[config.mk]
export PLATFORM = asap7
export DESIGN_NAME = rv2t_mem_arbiter
export DESIGN_NICKNAME = d
export VERILOG_FILES = /design/src/rtl/rv2t_mem_arbiter.sv
export SDC_FILE = /design/constraint.sdc
export NUM_CORES = 1
export LEC_CHECK = 0
export CAP_MARGIN = 5
export CORE_ASPECT_RATIO = 1.4
export CORE_MARGIN = 1
export CORE_UTILIZATION = 50
export CORNER = WC
export CTS_BUF_LIST = BUFx16f_ASAP7_75t_R
export DETAILED_ROUTE_END_ITERATION = 16
export DONT_BUFFER_PORTS = 1
export PLACE_DENSITY = 0.68
export SETUP_SLACK_MARGIN = 5.0
export SLEW_MARGIN = 15
export SYNTH_ARGS = -nofsm -noshare
export SYNTH_HDL_FRONTEND = slang
export SYNTH_SLANG_ARGS = --single-unit
export TNS_END_PERCENT = 5
[constraint.sdc]
# times in ps, capacitances in fF
create_clock -name clk -period 545 [get_ports clk]
set_clock_uncertainty 20 [all_clocks]
set_input_delay 81.75 -clock clk [delete_from_list [all_inputs] [get_ports clk]]
set_output_delay 81.75 -clock clk [all_outputs]
set_load 10 [all_outputs]
[src/rtl/rv2t_mem_arbiter.sv]
// rv2t_mem_arbiter: shares the single-port RAM between the RV2T core and the OCD port, with OCD priority limited by a streak count
// Ports: core_* and ocd_* are request/grant/read-return channels; mem_* drive the RAM (1-cycle read latency);
// sync_reset is synchronous and active-high; parameter MAX_OCD_STREAK bounds how long a waiting core can be passed over.
module rv2t_mem_arbiter #(
  parameter int ADDR_BITS      = 14,
  parameter int XLEN           = 32,
  parameter int MAX_OCD_STREAK = 4
) (
  input  logic                 clk,
  input  logic                 sync_reset,
  input  logic                 core_req,
  input  logic [ADDR_BITS-1:0] core_addr,
  input  logic [XLEN/8-1:0]    core_we,
  input  logic [XLEN-1:0]      core_wdata,
  output logic                 core_gnt,
  output logic                 core_rvalid,
  output logic [XLEN-1:0]      core_rdata,
  input  logic                 ocd_req,
  input  logic [ADDR_BITS-1:0] ocd_addr,
  input  logic [XLEN/8-1:0]    ocd_we,
  input  logic [XLEN-1:0]      ocd_wdata,
  output logic                 ocd_gnt,
  output logic                 ocd_rvalid,
  output logic [XLEN-1:0]      ocd_rdata,
  output logic [ADDR_BITS-1:0] mem_addr,
  output logic [XLEN/8-1:0]    mem_write_en,
  output logic [XLEN-1:0]      mem_write_data,
  input  logic [XLEN-1:0]      mem_read_data
);
  typedef enum logic [1:0] {NONE, CORE, OCD} owner_t;
  owner_t     rd_owner;
  logic [3:0] streak;
  logic       sat;
  assign sat = streak == 4'(MAX_OCD_STREAK);
  // rvalid is gated by sync_reset so a read granted just before reset is never reported
  always_comb begin
    ocd_gnt        = !sync_reset && ocd_req && !(core_req && sat);
    core_gnt       = !sync_reset && core_req && !ocd_gnt;
    mem_addr       = ocd_gnt ? ocd_addr : core_addr;
    mem_write_en   = ocd_gnt ? ocd_we : core_gnt ? core_we : '0;
    mem_write_data = ocd_gnt ? ocd_wdata : core_wdata;
    core_rvalid    = !sync_reset && rd_owner == CORE;
    ocd_rvalid     = !sync_reset && rd_owner == OCD;
    core_rdata     = core_rvalid ? mem_read_data : '0;
    ocd_rdata      = ocd_rvalid ? mem_read_data : '0;
  end
  always_ff @(posedge clk) begin
    if (sync_reset) begin
      rd_owner <= NONE;
      streak   <= '0;
    end else begin
      streak   <= (!core_req || core_gnt) ? 4'd0 : (ocd_gnt && !sat) ? streak + 4'd1 : streak;
      rd_owner <= (core_gnt && core_we == '0) ? CORE : (ocd_gnt && ocd_we == '0) ? OCD : NONE;
    end
  end
endmodule
[asap7_excerpts/config.mk]
# Excerpt of asap7/config.mk
# A value set with ?= is a default, which the design's own settings replace.
export DONT_USE_CELLS          = *x1p*_ASAP7* *xp*_ASAP7*
export DONT_USE_CELLS          += SDF* ICG*
export MIN_ROUTING_LAYER       ?= M2
export MIN_CLK_ROUTING_LAYER   ?= M4
export MAX_ROUTING_LAYER       ?= M7
[asap7_excerpts/tech.lef]
# Excerpt of asap7/lef/asap7_tech_1x_201209.lef
LAYER M1
  TYPE ROUTING ;
  DIRECTION VERTICAL ;
  PITCH 0.036 ;
  WIDTH 0.018 ;
END M1
LAYER M2
  TYPE ROUTING ;
  DIRECTION HORIZONTAL ;
  WIDTH 0.018 ;
  PITCH 0.045 0.036 ;
END M2
LAYER M3
  TYPE ROUTING ;
  DIRECTION VERTICAL ;
  PITCH 0.036 ;
  WIDTH 0.018 ;
END M3
LAYER M4
  TYPE ROUTING ;
  DIRECTION HORIZONTAL ;
  PITCH 0.048 ;
  WIDTH 0.024 ;
END M4
LAYER M5
  TYPE ROUTING ;
  DIRECTION VERTICAL ;
  PITCH 0.048 ;
  WIDTH 0.024 ;
END M5
LAYER M6
  TYPE ROUTING ;
  DIRECTION HORIZONTAL ;
  PITCH 0.064 ;
  WIDTH 0.032 ;
END M6
LAYER M7
  TYPE ROUTING ;
  DIRECTION VERTICAL ;
  PITCH 0.064 ;
  WIDTH 0.032 ;
  TYPE ROUTING ;
  DIRECTION VERTICAL ;
END M7
# Excerpt of asap7/lef/asap7sc7p5t_28_R_1x_220121a.lef
SITE asap7sc7p5t
  CLASS CORE ;
  SIZE 0.054 BY 0.270 ;
END asap7sc7p5t
[asap7_excerpts/setRC.tcl]
# Excerpt of asap7/setRC.tcl
# kohm/um and fF/um, for estimates until the routed wires are extracted.
set_layer_rc -layer M2 -resistance 4.62311E-02 -capacitance 1.84542E-01
set_layer_rc -layer M3 -resistance 3.63251E-02 -capacitance 1.53955E-01
set_layer_rc -layer M4 -resistance 2.03083E-02 -capacitance 1.89434E-01
set_layer_rc -layer M5 -resistance 1.93005E-02 -capacitance 1.71593E-01
set_layer_rc -layer M6 -resistance 1.18619E-02 -capacitance 1.76146E-01
set_layer_rc -layer M7 -resistance 1.25311E-02 -capacitance 1.47030E-01
set_wire_rc -signal -resistance 3.23151E-02 -capacitance 1.73323E-01
set_wire_rc -clock -resistance 5.13971E-02 -capacitance 1.44549E-01
[asap7_excerpts/cells.lib]
/* Parts of the Liberty data used for synthesis and timing (excerpt, values as in the source). It
   holds, for a selection of cell families, the type with the most total area after synthesis (run
   1). Some cells of the worst setup path after layout (run 1) are included. Some of that path's
   arcs have their delay table, with only the index points near the path's slews and loads. Where
   several tables fit an arc's edges, the slowest sets its delay; tables that set no delay on this
   path are left out. Units and nominal conditions, the same in each file, are given once.
   Everything else is left out. */
/* asap7/lib/NLDM/asap7sc7p5t_AO_RVT_SS_nldm_211120.lib.gz */
library (asap7sc7p5t_AO_RVT_SS_nldm_211120) {
  delay_model : table_lookup;
  capacitive_load_unit (1,ff);
  leakage_power_unit : "1pW";
  time_unit : "1ps";
  voltage_unit : "1V";
  nom_temperature : 100;
  nom_voltage : 0.63;
  operating_conditions (PVT_0P63V_100C) {
    process : 1;
    temperature : 100;
    voltage : 0.63;
  }
  lu_table_template (delay_template_7x7_x1) {
    variable_1 : input_net_transition;
    variable_2 : total_output_net_capacitance;
  }
  cell (AO21x1_ASAP7_75t_R) {
    area : 0.08748;
    leakage_power () {
      value : 1595.57;
    }
    pin (Y) {
      direction : output;
      function : "(A1 * A2) + (B)";
      max_capacitance : 46.08;
      timing () {
        related_pin : "B";
        timing_sense : positive_unate;
        timing_type : combinational;
        when : "(!A1 * A2)";
        cell_fall (delay_template_7x7_x1) {
          index_1 ("10, 20, 40");
          index_2 ("0.72, 1.44");
          values ( \
            "32.5565, 37.1781", \
            "34.9007, 39.5338", \
            "39.6074, 44.2429" \
          );
        }
      }
    }
    pin (A1) {
      direction : input;
      capacitance : 0.514506;
    }
    pin (A2) {
      direction : input;
      capacitance : 0.528252;
    }
    pin (B) {
      direction : input;
      capacitance : 0.529141;
    }
  }
}
/* asap7/lib/NLDM/asap7sc7p5t_INVBUF_RVT_SS_nldm_220122.lib.gz */
library (asap7sc7p5t_INVBUF_RVT_SS_nldm_211120) {
  lu_table_template (delay_template_7x7_x1) {
    variable_1 : input_net_transition;
    variable_2 : total_output_net_capacitance;
  }
  cell (BUFx2_ASAP7_75t_R) {
    area : 0.0729;
    leakage_power () {
      value : 1885.9;
    }
    pin (Y) {
      direction : output;
      function : "A";
      max_capacitance : 92.16;
    }
    pin (A) {
      direction : input;
      capacitance : 0.5065;
    }
  }
  cell (BUFx6f_ASAP7_75t_R) {
    area : 0.1458;
    pin (Y) {
      direction : output;
      function : "A";
      max_capacitance : 184.32;
      timing () {
        related_pin : "A";
        timing_sense : positive_unate;
        timing_type : combinational;
        cell_fall (delay_template_7x7_x1) {
          index_1 ("20, 40, 80, 160");
          index_2 ("5.76, 11.52, 23.04, 46.08");
          values ( \
            "32.1925, 37.8381, 47.8333, 66.8814", \
            "39.0962, 44.7122, 54.6717, 73.7153", \
            "49.4843, 55.4354, 65.6246, 84.6795", \
            "63.2342, 69.599, 80.1976, 99.4632" \
          );
        }
      }
    }
    pin (A) {
      direction : input;
      capacitance : 1.11924;
    }
  }
}
/* asap7/lib/NLDM/asap7sc7p5t_SEQ_RVT_SS_nldm_220123.lib */
library (asap7sc7p5t_SEQ_RVT_SS_nldm_220123) {
  lu_table_template (delay_template_7x7) {
    variable_1 : input_net_transition;
    variable_2 : total_output_net_capacitance;
  }
  cell (DFFHQNx1_ASAP7_75t_R) {
    area : 0.2916;
    leakage_power () {
      value : 3148.24;
    }
    pin (QN) {
      direction : output;
      function : "IQN";
      max_capacitance : 46.08;
      timing () {
        related_pin : "CLK";
        timing_sense : non_unate;
        timing_type : rising_edge;
        cell_rise (delay_template_7x7) {
          index_1 ("10, 20");
          index_2 ("2.88, 5.76");
          values ( \
            "90.8545, 111.962", \
            "94.5251, 115.641" \
          );
        }
      }
    }
    pin (CLK) {
      direction : input;
      capacitance : 0.446638;
    }
    pin (D) {
      direction : input;
      capacitance : 0.524726;
    }
    ff (IQN,IQNN) {
      clocked_on : "CLK";
      next_state : "!D";
    }
  }
}
/* asap7/lib/NLDM/asap7sc7p5t_SIMPLE_RVT_SS_nldm_211120.lib.gz */
library (asap7sc7p5t_SIMPLE_RVT_SS_nldm_211120) {
  lu_table_template (delay_template_7x7_x1) {
    variable_1 : input_net_transition;
    variable_2 : total_output_net_capacitance;
  }
  cell (AND2x2_ASAP7_75t_R) {
    area : 0.08748;
    leakage_power () {
      value : 2258.46;
    }
    pin (Y) {
      direction : output;
      function : "(A * B)";
      max_capacitance : 92.16;
    }
    pin (A) {
      direction : input;
      capacitance : 0.447496;
    }
    pin (B) {
      direction : input;
      capacitance : 0.490388;
    }
  }
  cell (AND3x1_ASAP7_75t_R) {
    area : 0.08748;
    pin (Y) {
      direction : output;
      function : "(A * B * C)";
      max_capacitance : 46.08;
      timing () {
        related_pin : "C";
        timing_sense : positive_unate;
        timing_type : combinational;
        cell_fall (delay_template_7x7_x1) {
          index_1 ("20, 40");
          index_2 ("0.72, 1.44");
          values ( \
            "27.5578, 31.6213", \
            "34.0864, 38.1808" \
          );
        }
      }
    }
    pin (A) {
      direction : input;
      capacitance : 0.548668;
    }
    pin (B) {
      direction : input;
      capacitance : 0.511133;
    }
    pin (C) {
      direction : input;
      capacitance : 0.510343;
    }
  }
  cell (NAND2x1_ASAP7_75t_R) {
    area : 0.08748;
    pin (Y) {
      direction : output;
      function : "(!A) + (!B)";
      max_capacitance : 46.08;
      timing () {
        related_pin : "A";
        timing_sense : negative_unate;
        timing_type : combinational;
        cell_fall (delay_template_7x7_x1) {
          index_1 ("20, 40, 80");
          index_2 ("0.72, 1.44, 2.88");
          values ( \
            "14.6827, 18.1063, 24.5065", \
            "18.3263, 22.4295, 29.7093", \
            "23.3257, 28.7459, 37.6811" \
          );
        }
      }
    }
    pin (A) {
      direction : input;
      capacitance : 0.924899;
    }
    pin (B) {
      direction : input;
      capacitance : 0.924444;
    }
  }
  cell (OR4x2_ASAP7_75t_R) {
    area : 0.11664;
    pin (Y) {
      direction : output;
      function : "(A) + (B) + (C) + (D)";
      max_capacitance : 92.16;
      timing () {
        related_pin : "D";
        timing_sense : positive_unate;
        timing_type : combinational;
        cell_fall (delay_template_7x7_x1) {
          index_1 ("10, 20, 40");
          index_2 ("2.88, 5.76, 11.52, 23.04");
          values ( \
            "78.9648, 90.3774, 108.695, 139.78", \
            "80.8113, 92.2387, 110.545, 141.662", \
            "83.9316, 95.3649, 113.635, 144.793" \
          );
        }
      }
    }
    pin (A) {
      direction : input;
      capacitance : 0.552405;
    }
    pin (B) {
      direction : input;
      capacitance : 0.507768;
    }
    pin (C) {
      direction : input;
      capacitance : 0.505396;
    }
    pin (D) {
      direction : input;
      capacitance : 0.523285;
    }
  }
}
# The excerpt's cells in the synthesized netlist (run 1)

Instances and area:

| library cell                  | number | total area (um^2) |
|---|---|---|
| AND2x2                        | 67     | 5.861 |
| AND3x1                        | 51     | 4.461 |
| AO21x1                        | 28     | 2.449 |
| DFFHQNx1                      | 6      | 1.750 |
| BUFx2                         | 12     | 0.875 |
| NAND2x1                       | 2      | 0.175 |
| OR4x2                         | 1      | 0.117 |
| types not in the excerpt (13) | 50     | 5.395 |
| total                         | 217    | 21.083 |

# Worst setup path after layout (run 1), arc by arc

Extracted parasitics: loads include the wires, and delays are computed at the effective capacitance, not at the whole load.

Path type: register -> output
Clock arrival at the launching flip-flop: 47.3 ps

Arcs:

| library cell | pins    | edge in and out | input wire delay (ps) | input slew (ps) | load (fF) | cell delay (ps) |
|---|---|---|---|---|---|---|
| DFFHQNx1     | CLK->QN | rise->rise      | 0.0                   | 10.2            | 3.40      | 94.7 |
| NAND2x1      | A->Y    | rise->fall      | 0.2                   | 66.9            | 1.28      | 25.6 |
| OR4x2        | D->Y    | fall->fall      | 0.1                   | 25.1            | 6.79      | 95.8 |
| BUFx6f       | A->Y    | fall->fall      | 1.1                   | 57.7            | 16.37     | 52.2 |
| AND3x1       | C->Y    | fall->fall      | 3.3                   | 39.6            | 0.70      | 33.8 |
| AO21x1       | B->Y    | fall->fall      | 0.1                   | 13.8            | 1.33      | 37.3 |
| BUFx6f       | A->Y    | fall->fall      | 0.1                   | 21.3            | 10.38     | 36.5 |

Arrival time: 429.2 ps
Data required time: 443.2 ps
Path slack: 14.1 ps

==> results of run 1 <==
power by group:
group / switching, mW / total [mW] / internal, mW / leakage [nW]
Sequential: 0.0000819 / 0.0107 / 0.0106 / 15.3
Combinational: 0.0372 / 0.0556 / 0.0180 / 409
Clock: 0.00613 / 0.0357 / 0.0296 / 21.2
Total: 0.0434 / 0.102 / 0.0582 / 445
worst max-delay path by stage:
stage,startpoint,end,slack (ps),cells after the start
after CTS,streak[1]$_SDFFE_PP0P_,mem_write_data[11],5,6
after global routing,streak[1]$_SDFFE_PP0P_,mem_write_data[7],3,6
after detailed placement,streak[1]$_SDFFE_PP0P_,mem_write_data[2],50,6
after floorplan,streak[1]$_SDFFE_PP0P_,mem_addr[10],73,5
final,streak[1]$_SDFFE_PP0P_,mem_write_data[11],14,6
after global placement,streak[1]$_SDFFE_PP0P_,mem_addr[12],56,6
cells in the mapped netlist, types with 2 or more instances:
library cell	count
OR3x1	2
AO33x2	4
AND3x1	51
OR4x1	2
AO21x2	18
DFFHQNx1	6
NAND2x1	2
XOR2x2	2
BUFx12f	3
INVx1	7
BUFx3	7
AO21x1	28
AND2x2	67
BUFx2	12
kinds of logic after synthesis:
| family | count (synthesis) | share of synthesized area [%] |
|---|---|---|
| buffers and inverters | 29 | 12.2 |
| and+or+nand+nor | 129 | 54.3 |
| xor gates and xnor gates | 2 | 1.52 |
| DFF | 6 | 8.30 |
| AOI/OAI and AO/OA | 51 | 23.7 |
layout make-up:
cell class	count	area [um^2]
well taps	56	1.63
repair buffers	41	5.53
inverters	7	0.306
fillers	214	14.3
multi-input cells	182	16.8
flip-flops and latches	6	1.75
clock buffers	3	0.962
timing repair:
item,CTS,global route
endpoints found under the hold margin,0,0
hold buffers,0,0
gates resized for setup,2,3
setup buffers,0,1
pin swaps,0,1
setup endpoints to repair,29,44
gates cloned,0,0
metrics by stage:
step	util (%)	hold slack, ps	cell area (um^2)
detailed placement	62.6	65.5	25.8
CTS	65.0	14.8	26.8
floorplan	-	64.6	21.1
global route	65.3	15.3	26.9
finish	65.3	15.5	26.9
global placement	62.6	65.3	25.8
per-layer routing:
layer,share of wire [%],GRT usage [%],vias to the layer above
M3,35,18.9,339
M6,0,0,0
M2,25,17.7,947
M5,12,7.36,2
M1,-,-,793
M4,28,15.0,112
M7,0,0,-
registers in the layout, indices dropped and copies added, names as in the netlist:
signal / flops
rd_owner: 2
streak: 4
==> metrics.md, run 1 <==
| Metric | Value |
|---|---|
| Run status | `complete, no violations` |
| R2R Setup Slk | `between 150 and 200 ps` |
| Max-slew violations | `0` |
| Placer congestion estimate | `just over 0.6` |
| Ys Warns | `1` |
| Via density | `approximately 7.4` |
| Synthesized net count | `around 350` |
| Hold depth | `1` |
| First-pass GRT wire length | `1.07 mm` |
| FMAX | `roughly 1900 MHz` |
| Top_reg_cell synth | `DFFHQNx1` |
| Pleak | `roughly 450 nW` |
| CTS Sinks | `6` |
| Final Cycle Share | `97.4%` |
| Crit path launch type | `flip-flop` |
| Core area | `between 40 and 50 um^2` |
| Die W | `7.49 um` |
| Post-layout min period | `~530 ps` |
| Slew HR | `59.3%` |
| Crit-path max cell delay | `96 ps` |
| Hold/Removal Path Class | `in2reg` |
| Power Dens Cells | `about 3800 mW/mm^2` |
| Reg-to-reg endpoint | `rd_owner[1]$_SDFF_PP0_` |
| Critical path's top delay family | `simple AND/OR/NAND/NOR gates` |
| Via count | `about 2200` |
| Synthesized area per cell | `just under 0.1 um^2` |
| Clock input transition at the sequential cells of the worst setup and hold paths | `~10 ps` |
| Post-route insts no fill | `a little under 300` |
| Ant diodes | `0` |
| Commonest cells after routing, fill and taps aside | `AND2x2 (67), AND3x1 (51), BUFx6f (34)` |
| Starting density of the core | `between 50 and 60%` |
| Number of global-route vias before repair | `2164` |
| Yosys top cell by area | `AND2x2` |
| Worst slack at placement | `50.0 ps` |
| Wire length on M3 | `275 um` |
| Final Setup Violations | `0` |
| VDD IR-drop max | `4.24 mV` |
| Wire per inst | `roughly 2.6 um` |
| Antenna-violating nets left | `0` |
| Area added between synthesis and finish | `27.7%` |
| Sequential element share of the synthesized area | `8.30%` |
| Congestion Overflow GR | `0` |
| Die area | `between 70 and 80 um^2` |
| Post-DP HPWL | `~700 um` |
| Num CTS Buffers | `3` |
| Wl on M2 | `192 um` |
| Boundary Pins | `~250` |
| CP arrival | `429 ps` |
| Crit path kind | `reg2out` |
| CP max FO | `27` |
| Global-route usage over all layers | `about an eighth` |
| Max H-tree Level | `1` |
| Post-Synthesis Cell Area | `roughly 21 um^2` |
| R2R cell count | `5` |
| TritonCTS clock tree | `built` |
| RSZ-0062 raised after global routing | `true` |
| Site Rows | `28` |
| Endpoint class of the critical path | `output port` |
| Worst endpoint required time | `about 440 ps` |
| Share of layout cells above drive strength 1 | `57.3%` |
| DRT Pass-1 Iters | `4` |
| WL M4 | `~220 um` |
| WL final | `between 700 and 800 um` |
| Synth Instances | `between 200 and 250` |
| RR Startpoint | `streak[1]$_SDFFE_PP0P_` |
| Hold-critical path endpoint | `streak[3]$_SDFFE_PP0P_` |
| Register bit total from synthesis | `6` |
| Post-synth top area share | `approximately 28%` |
| Worst-Margin Slew | `130 ps` |
| Worst-skew pair later-pin latency | `about 47 ps` |
| Most common cell after layout, fill and taps aside | `AND2x2` |
| Largest net degree at the start of global routing | `28` |
| Synth async-reset ratio | `0%` |
| Crit-path cells | `NAND2x1 > OR4x2 > BUFx6f > AND3x1 > AO21x1 > BUFx6f` |
| Fin Setup TNS | `0 ps` |
| Power, Total | `between 0.1 and 0.15 mW` |
| Die height | `just under 10 um` |
| Synth top area cells | `AND2x2 (28%), AND3x1 (21%), AO21x1 (12%), AO21x2 (8.7%), DFFHQNx1 (8.3%)` |
| Most used cell, CP | `BUFx6f` |
| Iteration-0 DRC Markers | `73` |
| # DRC | `0` |
| CP bufs+invs | `2` |
| Max Cap Viol | `0` |
| Final nets | `377` |
| CP max stage cell | `OR4x2` |
| Port bufs | `0` |
| Final worst slack | `14.1 ps` |
| Final Hold Fails | `0` |
| Hold_sp | `core_req` |
| Longest Clk Path Bufs | `2` |
| Clock Root Buffer | `BUFx16f` |
| Synth cell types | `20` |
| DP Cell Count | `slightly below 300` |
Note: power is estimated with default switching activity, not from simulation.
==> run 2: changes to the inputs <==
--- a/config.mk
+++ b/config.mk
@@ -6,14 +6,16 @@
 export NUM_CORES = 1
 export LEC_CHECK = 0
 export CAP_MARGIN = 5
+export CELL_PAD_IN_SITES_DETAIL_PLACEMENT = 1
+export CELL_PAD_IN_SITES_GLOBAL_PLACEMENT = 2
 export CORE_ASPECT_RATIO = 1.4
 export CORE_MARGIN = 1
-export CORE_UTILIZATION = 50
+export CORE_UTILIZATION = 27
 export CORNER = WC
 export CTS_BUF_LIST = BUFx16f_ASAP7_75t_R
 export DETAILED_ROUTE_END_ITERATION = 16
 export DONT_BUFFER_PORTS = 1
-export PLACE_DENSITY = 0.68
+export PLACE_DENSITY_LB_ADDON = 0.1
 export SETUP_SLACK_MARGIN = 5.0
 export SLEW_MARGIN = 15
 export SYNTH_ARGS = -nofsm -noshare
==> run 2 against run 1 <==
  * Combinational power barely moved
  * Critical path depth is the same
  * Largest power group unchanged
  * Sequential cell count is the same
  * Sequential power about the same
  * First-iteration DRC count fell by 30%
  * Cell count grew 5.8%
  * Total power is 0.10% higher
==> metrics.md, run 2 (synthesized netlist as in run 1, its figures left out) <==
| Metric | Value |
|---|---|
| WL M4 | `217 um (-1.8%)` |
| Largest net degree at the start of global routing | `44 (+57%)` |
| Clock power share | `34.8% (-0.2 points)` |
| Uppermost layer routed | `M5` |
| # DRC | `0 (unchanged)` |
| Crit path launch type | `flip-flop` |
| CP bufs+invs | `2 (unchanged)` |
| FMAX | `1890 MHz (+0.10%)` |
| Die area | `118 um^2 (+63%)` |
| P_int | `0.0581 mW (-0.11%)` |
| WL final | `921 um (+18%)` |
| First-pass GRT wire length | `1.26 mm (+18%)` |
| Die W | `9.47 um (+26%)` |
| RSZ-0062 raised after global routing | `false` |
| CTS Sinks | `6 (unchanged)` |
| Power, Total | `0.102 mW (+0.10%)` |
| Final Setup Violations | `0 (unchanged)` |
| Num CTS Buffers | `3 (unchanged)` |
| Via density | `7.13 (-4.1%)` |
| Post-DP HPWL | `815 um (+16%)` |
| DRT Pass-1 Iters | `3 (-1)` |
| Starting density of the core | `27.8% (-23 points)` |
| Pleak | `437 nW (-1.9%)` |
| Final Cell Area | `27.3 um^2 (+1.2%)` |
| Share of layout cells above drive strength 1 | `56.8% (-0.54 points)` |
| VDD IR-drop max | `0.841 mV (-80%)` |
| Crit-path cells | `NAND2x1 > OR4x2 > NAND2x2 > BUFx6f > AO21x1 > BUFx6f` |
| Net switching power of the design | `0.0436 mW (+0.41%)` |
| Site Rows | `38 (+36%)` |
| Final worst slack | `14.6 ps (+0.531 ps)` |
| Wire per inst | `2.95 um (+12%)` |
| Commonest cells after routing, fill and taps aside | `AND2x2 (67), AND3x1 (51), BUFx6f (31)` |
| Most flop-heavy register | `streak` |
| Run status | `complete, no violations` |
| Antenna-violating nets left | `0 (unchanged)` |
| Sw Ratio | `42.7% (+0.13 points)` |
| Endpoint class of the critical path | `output port` |
| RR Startpoint | `streak[1]$_SDFFE_PP0P_` |
| Worst-Margin Slew | `153 ps (+22.9 ps)` |
| Max H-tree Level | `1 (unchanged)` |
| Most used cell, CP | `BUFx6f` |
| Worst-skew pair later-pin latency | `47 ps (about the same)` |
| Max-slew violations | `0 (unchanged)` |
| Hold_sp | `core_req` |
| CP max FO | `30 (+11%)` |
| Via count | `2225 (+1.5%)` |
| Min Hold Slack | `15.9 ps (+0.408 ps)` |
| Post-route insts no fill | `312 (+5.8%)` |
| Die height | `12.5 um (+29%)` |
| Worst endpoint required time | `443 ps (about the same)` |
| Longest Clk Path Bufs | `2 (unchanged)` |
| Placer congestion estimate | `0.592 (-2.5%)` |
| Logic pwr share | `54.7% (+0.2 points)` |
| Max reg flops | `4 (unchanged)` |
| Number of global-route vias before repair | `2357 (+8.9%)` |
| Worst slack at placement | `34.7 ps (-15.3 ps)` |
| Core area | `75.9 um^2 (+84%)` |
| Post-layout min period | `530 ps (-0.531 ps)` |
| Slew HR | `52.1% (-7.2 points)` |
| Core Util, Final | `35.9% (-29 points)` |
| Max Cap Viol | `0 (unchanged)` |
| Most common cell after layout, fill and taps aside | `AND2x2` |
| Power Dens Cells | `3750 mW/mm^2 (-1.1%)` |
| R2R cell count | `5 (unchanged)` |
| Area added between synthesis and finish | `29.3%` |
| Ant diodes | `0 (unchanged)` |
| Global-route usage over all layers | `8.55% (-3.2 points)` |
| Wl on M2 | `210 um (+9.4%)` |
| Clock input transition at the sequential cells of the worst setup and hold paths | `10 ps (about the same)` |
| Crit-path max cell delay | `96 ps (about the same)` |
| CP max stage cell | `DFFHQNx1` |
| DP Cell Count | `308 (+5.8%)` |
| Fin Setup TNS | `0 ps (unchanged)` |
| R2R Setup Slk | `188 ps (-8 ps)` |
| Hold/Removal Path Class | `in2reg` |
| Filler cells | `477 (+120%)` |
| Crit path kind | `reg2out` |
| Critical path's top delay family | `simple AND/OR/NAND/NOR gates` |
| Cts hold-fix bufs | `0 (unchanged)` |
| Wire length on M3 | `357 um (+30%)` |
| Iteration-0 DRC Markers | `51 (-30%)` |
| Biggest regs | `streak: 4 flops, rd_owner: 2 flops` |
| Reg-to-reg endpoint | `rd_owner[1]$_SDFF_PP0_` |
| Final nets | `374 (-0.80%)` |
| CP arrival | `429 ps (about the same)` |
| Sequential Power Share | `10.5% (about the same)` |
| DP Area | `26.0 um^2 (+0.90%)` |
| Hold-critical path endpoint | `streak[1]$_SDFFE_PP0P_` |
| TritonCTS clock tree | `built` |
| Port bufs | `0 (unchanged)` |
| Boundary Pins | `254 (unchanged)` |
| Final Hold Fails | `0 (unchanged)` |
| Congestion Overflow GR | `0 (unchanged)` |
| Final Cycle Share | `97.3% (about the same)` |
| Hold depth | `1 (unchanged)` |
| Clock Root Buffer | `BUFx16f` |
[run 2: changes by cell type in the layout (fill, tap and decap cells not counted), sizes merged]
cell / change
BUF: -3
[run 2: worst max path at each step]
| stage | cells after the start | startpoint | end |
|---|---|---|---|
| floorplan | 5 | streak[1]$_SDFFE_PP0P_ | mem_addr[10] |
| global placement | 6 | streak[1]$_SDFFE_PP0P_ | mem_write_data[10] |
| detailed placement | 6 | streak[1]$_SDFFE_PP0P_ | mem_addr[11] |
| CTS | 6 | streak[1]$_SDFFE_PP0P_ | mem_write_data[12] |
| global route | 6 | streak[1]$_SDFFE_PP0P_ | mem_write_data[12] |
| finish | 6 | streak[1]$_SDFFE_PP0P_ | mem_write_data[12] |
[run 2: power groups by stage]
stage                     registers (mW)  logic (mW)  clock network (mW)
after CTS                         0.0107      0.0562              0.0361
after floorplan                   0.0109      0.0445                   0
after global routing              0.0107      0.0570              0.0367
after global placement            0.0109      0.0556                   0
final                             0.0107      0.0559              0.0356
after detailed placement          0.0109      0.0560                   0
[run 2: area by class of cell]
class                   count  area [um^2]  share of cell area, %
inverters                   7        0.306                   1.12
flip-flops and latches      6         1.75                   6.42
well taps                  76         2.22                   8.13
repair buffers             38         5.26                   19.3
multi-input cells         182         16.8                   61.5
clock buffers               3        0.962                   3.53
[run 2: repair_timing]
action / in CTS / in global routing
pin swaps: 17 / 1
cloned: 0 / 0
gates resized for setup: 6 / 0
endpoints found under the setup margin: 47 / 47
setup buffers: 0 / 1
[run 2: per-layer routing]
layer	up-vias	track usage [%]
M1	787	-
M2	986	11.4
M3	313	15.8
M4	139	9.88
M5	0	5.95
M6	0	0
M7	-	0
==> run 3: changes to the inputs <==
--- a/config.mk
+++ b/config.mk
@@ -5,12 +5,13 @@
 export SDC_FILE = /design/constraint.sdc
 export NUM_CORES = 1
 export LEC_CHECK = 0
+export ABC_AREA = 1
 export CAP_MARGIN = 5
 export CELL_PAD_IN_SITES_DETAIL_PLACEMENT = 1
 export CELL_PAD_IN_SITES_GLOBAL_PLACEMENT = 2
 export CORE_ASPECT_RATIO = 1.4
 export CORE_MARGIN = 1
-export CORE_UTILIZATION = 27
+export CORE_UTILIZATION = 37
 export CORNER = WC
 export CTS_BUF_LIST = BUFx16f_ASAP7_75t_R
 export DETAILED_ROUTE_END_ITERATION = 16
==> run 3 against run 2 <==
  * Count of clock-buffer cells in the layout did not move
  * First-iteration DRC count rose by 3.9%
  * Total power rose by 22%
  * Sequential share of layout area fell by 2.4 points
  * Worst setup slack improved by 16 ps
  * Critical path type unchanged
==> metrics.md, run 3 <==
| Metric | Value |
|---|---|
| Via density | `6.65 (-6.7%)` |
| Slew HR | `48.3% (-3.8 points)` |
| Wire per inst | `2.64 um (-11%)` |
| Most common cell after layout, fill and taps aside | `AND2x2` |
| Boundary Pins | `254 (unchanged)` |
| WL final | `980 um (+6.4%)` |
| Wire length on M3 | `384 um (+7.6%)` |
| Worst endpoint required time | `443 ps (about the same)` |
| Placer congestion estimate | `0.546 (-7.9%)` |
| Iteration-0 DRC Markers | `53 (+3.9%)` |
| Most flop-heavy register | `streak` |
| Via count | `2469 (+11%)` |
| Register bit total from synthesis | `6 (unchanged)` |
| Min Hold Slack | `31.5 ps (+15.6 ps)` |
| Worst-Margin Slew | `165 ps (+12.1 ps)` |
| Post-synth top cells | `AND2x2 (64), OAI21x1 (51), NAND2x2 (50), NAND3x2 (40), BUFx12f (16)` |
| Max-slew violations | `0 (unchanged)` |
| Yosys top cell by area | `NAND3x2` |
| Final nets | `417 (+11%)` |
| Longest Clk Path Bufs | `2 (unchanged)` |
| Port bufs | `0 (unchanged)` |
| Starting density of the core | `38.1% (+10 points)` |
| Clock input transition at the sequential cells of the worst setup and hold paths | `10 ps (about the same)` |
| Endpoint class of the critical path | `output port` |
| # DRC | `0 (unchanged)` |
| Synth top area cells | `NAND3x2 (27%), NAND2x2 (17%), OAI21x1 (14%), AND2x2 (13%), BUFx12f (9.8%)` |
| Global-route usage over all layers | `6.77% (-1.8 points)` |
| Worst slack at placement | `75.1 ps (+40.5 ps)` |
| Synth Instances | `287 (+32%)` |
| Cts hold-fix bufs | `0 (unchanged)` |
| Core area | `113 um^2 (+48%)` |
| Post-synth top area share | `27.2% (-0.64 points)` |
| CP max FO | `13 (-57%)` |
| Die height | `14.7 um (+18%)` |
| Power Dens Cells | `2880 mW/mm^2 (-23%)` |
| Synth async-reset ratio | `0% (unchanged)` |
| Area added between synthesis and finish | `0.408%` |
| Run status | `complete, no violations` |
| Max Cap Viol | `0 (unchanged)` |
| Sequential element share of the synthesized area | `4.07% (-4.2 points)` |
| Worst-skew pair later-pin latency | `47 ps (about the same)` |
| RSZ-0062 raised after global routing | `false` |
| Synthesized net count | `423 (+20%)` |
| Site Rows | `46 (+21%)` |
| Filler cells | `647 (+36%)` |
| Max reg flops | `4 (unchanged)` |
| Fin Setup TNS | `0 ps (unchanged)` |
| Final Cycle Share | `94.4% (-2.9 points)` |
| Ant diodes | `0 (unchanged)` |
| DRT Pass-1 Iters | `3 (unchanged)` |
| Max H-tree Level | `1 (unchanged)` |
| Crit path kind | `reg2out` |
| First-pass GRT wire length | `1.42 mm (+12%)` |
| Clock Root Buffer | `BUFx16f` |
| CP arrival | `413 ps (-16 ps)` |
| Wl on M2 | `252 um (+20%)` |
| Number of global-route vias before repair | `2733 (+16%)` |
| CTS Sinks | `6 (unchanged)` |
| Final worst slack | `30.4 ps (+15.8 ps)` |
| Die W | `11.1 um (+17%)` |
| WL M4 | `168 um (-23%)` |
| Crit path launch type | `flip-flop` |
| Post-Synthesis Cell Area | `42.9 um^2 (+100%)` |
| Antenna-violating nets left | `0 (unchanged)` |
| Final Setup Violations | `0 (unchanged)` |
| Pleak | `480 nW (+9.9%)` |
| TritonCTS clock tree | `built` |
| Largest net degree at the start of global routing | `35 (-20%)` |
| Commonest cells after routing, fill and taps aside | `AND2x2 (64), OAI21x1 (51), NAND2x2 (50)` |
| Final Hold Fails | `0 (unchanged)` |
| Ys Warns | `1 (unchanged)` |
| VDD IR-drop max | `0.912 mV (+8.5%)` |
| Register area | `1.75 um^2 (unchanged)` |
| Post-DP HPWL | `862 um (+5.7%)` |
| Top_reg_cell synth | `DFFHQNx1` |
| Uppermost layer routed | `M5` |
| Synthesized area per cell | `0.150 um^2 (+54%)` |
| Biggest regs | `streak: 4 flops, rd_owner: 2 flops` |
| Post-layout min period | `515 ps (-15.8 ps)` |
| Share of layout cells above drive strength 1 | `67.0% (+10 points)` |
| Hold/Removal Path Class | `in2reg` |
| Count leader, synth | `AND2x2` |
| Congestion Overflow GR | `0 (unchanged)` |
| R2R Setup Slk | `141 ps (-47 ps)` |
| FMAX | `1940 MHz (+3.1%)` |
| Synth cell types | `23 (+15%)` |
| Die area | `164 um^2 (+39%)` |
| Footprint of the multi-input gates | `35.1 um^2 (+110%)` |
| Num CTS Buffers | `3 (unchanged)` |
[run 3: kinds of logic (layout without fill, tap and decap cells)]
| family | count (synthesis) | count (layout) | share of synthesized area (%) |
|---|---|---|---|
| compound gates | 52 | 52 | 14.1 |
| simple gates | 188 | 188 | 66.8 |
| xor+xnor | 2 | 2 | 0.747 |
| buf+inv | 39 | 31 | 14.3 |
| flops | 6 | 6 | 4.07 |
[run 3: worst max-delay path, cell delays in order (launching register included)]
cell and delay, ps:
DFFHQNx1 94, INVx2 25, NAND2x1 18, OAI21x1 31, BUFx6f 46, BUFx6f 56, NAND3x1 23, NAND2x1 24
BUFx6f 38
[run 3: worst paths after layout]
kind                           from                endpoint  cells past startpoint
max          streak[2]$_SDFFE_PP0P_      mem_write_data[31]                      8
min                        core_req  streak[1]$_SDFFE_PP0P_                      1
max reg2reg  streak[0]$_SDFFE_PP0P_  rd_owner[0]$_SDFF_PP0_                      6
min reg2reg  streak[0]$_SDFFE_PP0P_  streak[0]$_SDFFE_PP0P_                      1
[run 3: final cells by class]
| cell class | count | area share (%) |
|---|---|---|
| Clock buffer | 3 | 2.23 |
| Inverter | 11 | 1.39 |
| Multi-Input combinational cell | 242 | 81.3 |
| Sequential cell | 6 | 4.06 |
| Tap cell | 92 | 6.22 |
| Timing Repair Buffer | 17 | 4.77 |
[run 3: power by group]
part | leakage (nW) | total, mW | internal (mW) | switching (mW)
registers | 15.3 | 0.0108 | 0.0106 | 0.000148
clock network | 21.2 | 0.0359 | 0.0296 | 0.00626
logic | 444 | 0.0776 | 0.0187 | 0.0585
total | 480 | 0.124 | 0.0588 | 0.0649
[run 3: per-layer routing]
layer  vias up  GRT usage, %
M1         877             -
M2        1179          10.8
M3         273          11.9
M4         140          5.53
M5           0          5.69
M6           0             0
M7           -             0
[run 3: timing repair]
| item | CTS | global route |
|---|---|---|
| resized for setup | 0 | 1 |
| setup buffers | 0 | 0 |
| endpoints found under the setup margin | 0 | 1 |
[run 3: metrics by stage]
step / cell area (um^2) / power (mW) / util [%] / std cells
3_5_place_dp: 42.1 / 0.0894 / 37.4 / 368
2_1_floorplan: 42.9 / 0.0907 / - / 287
5_1_grt: 43.1 / 0.128 / 38.3 / 371
6_report: 43.1 / 0.124 / 38.3 / 371
3_3_place_gp: 42.1 / 0.0893 / 37.4 / 368
4_1_cts: 43.1 / 0.125 / 38.2 / 371
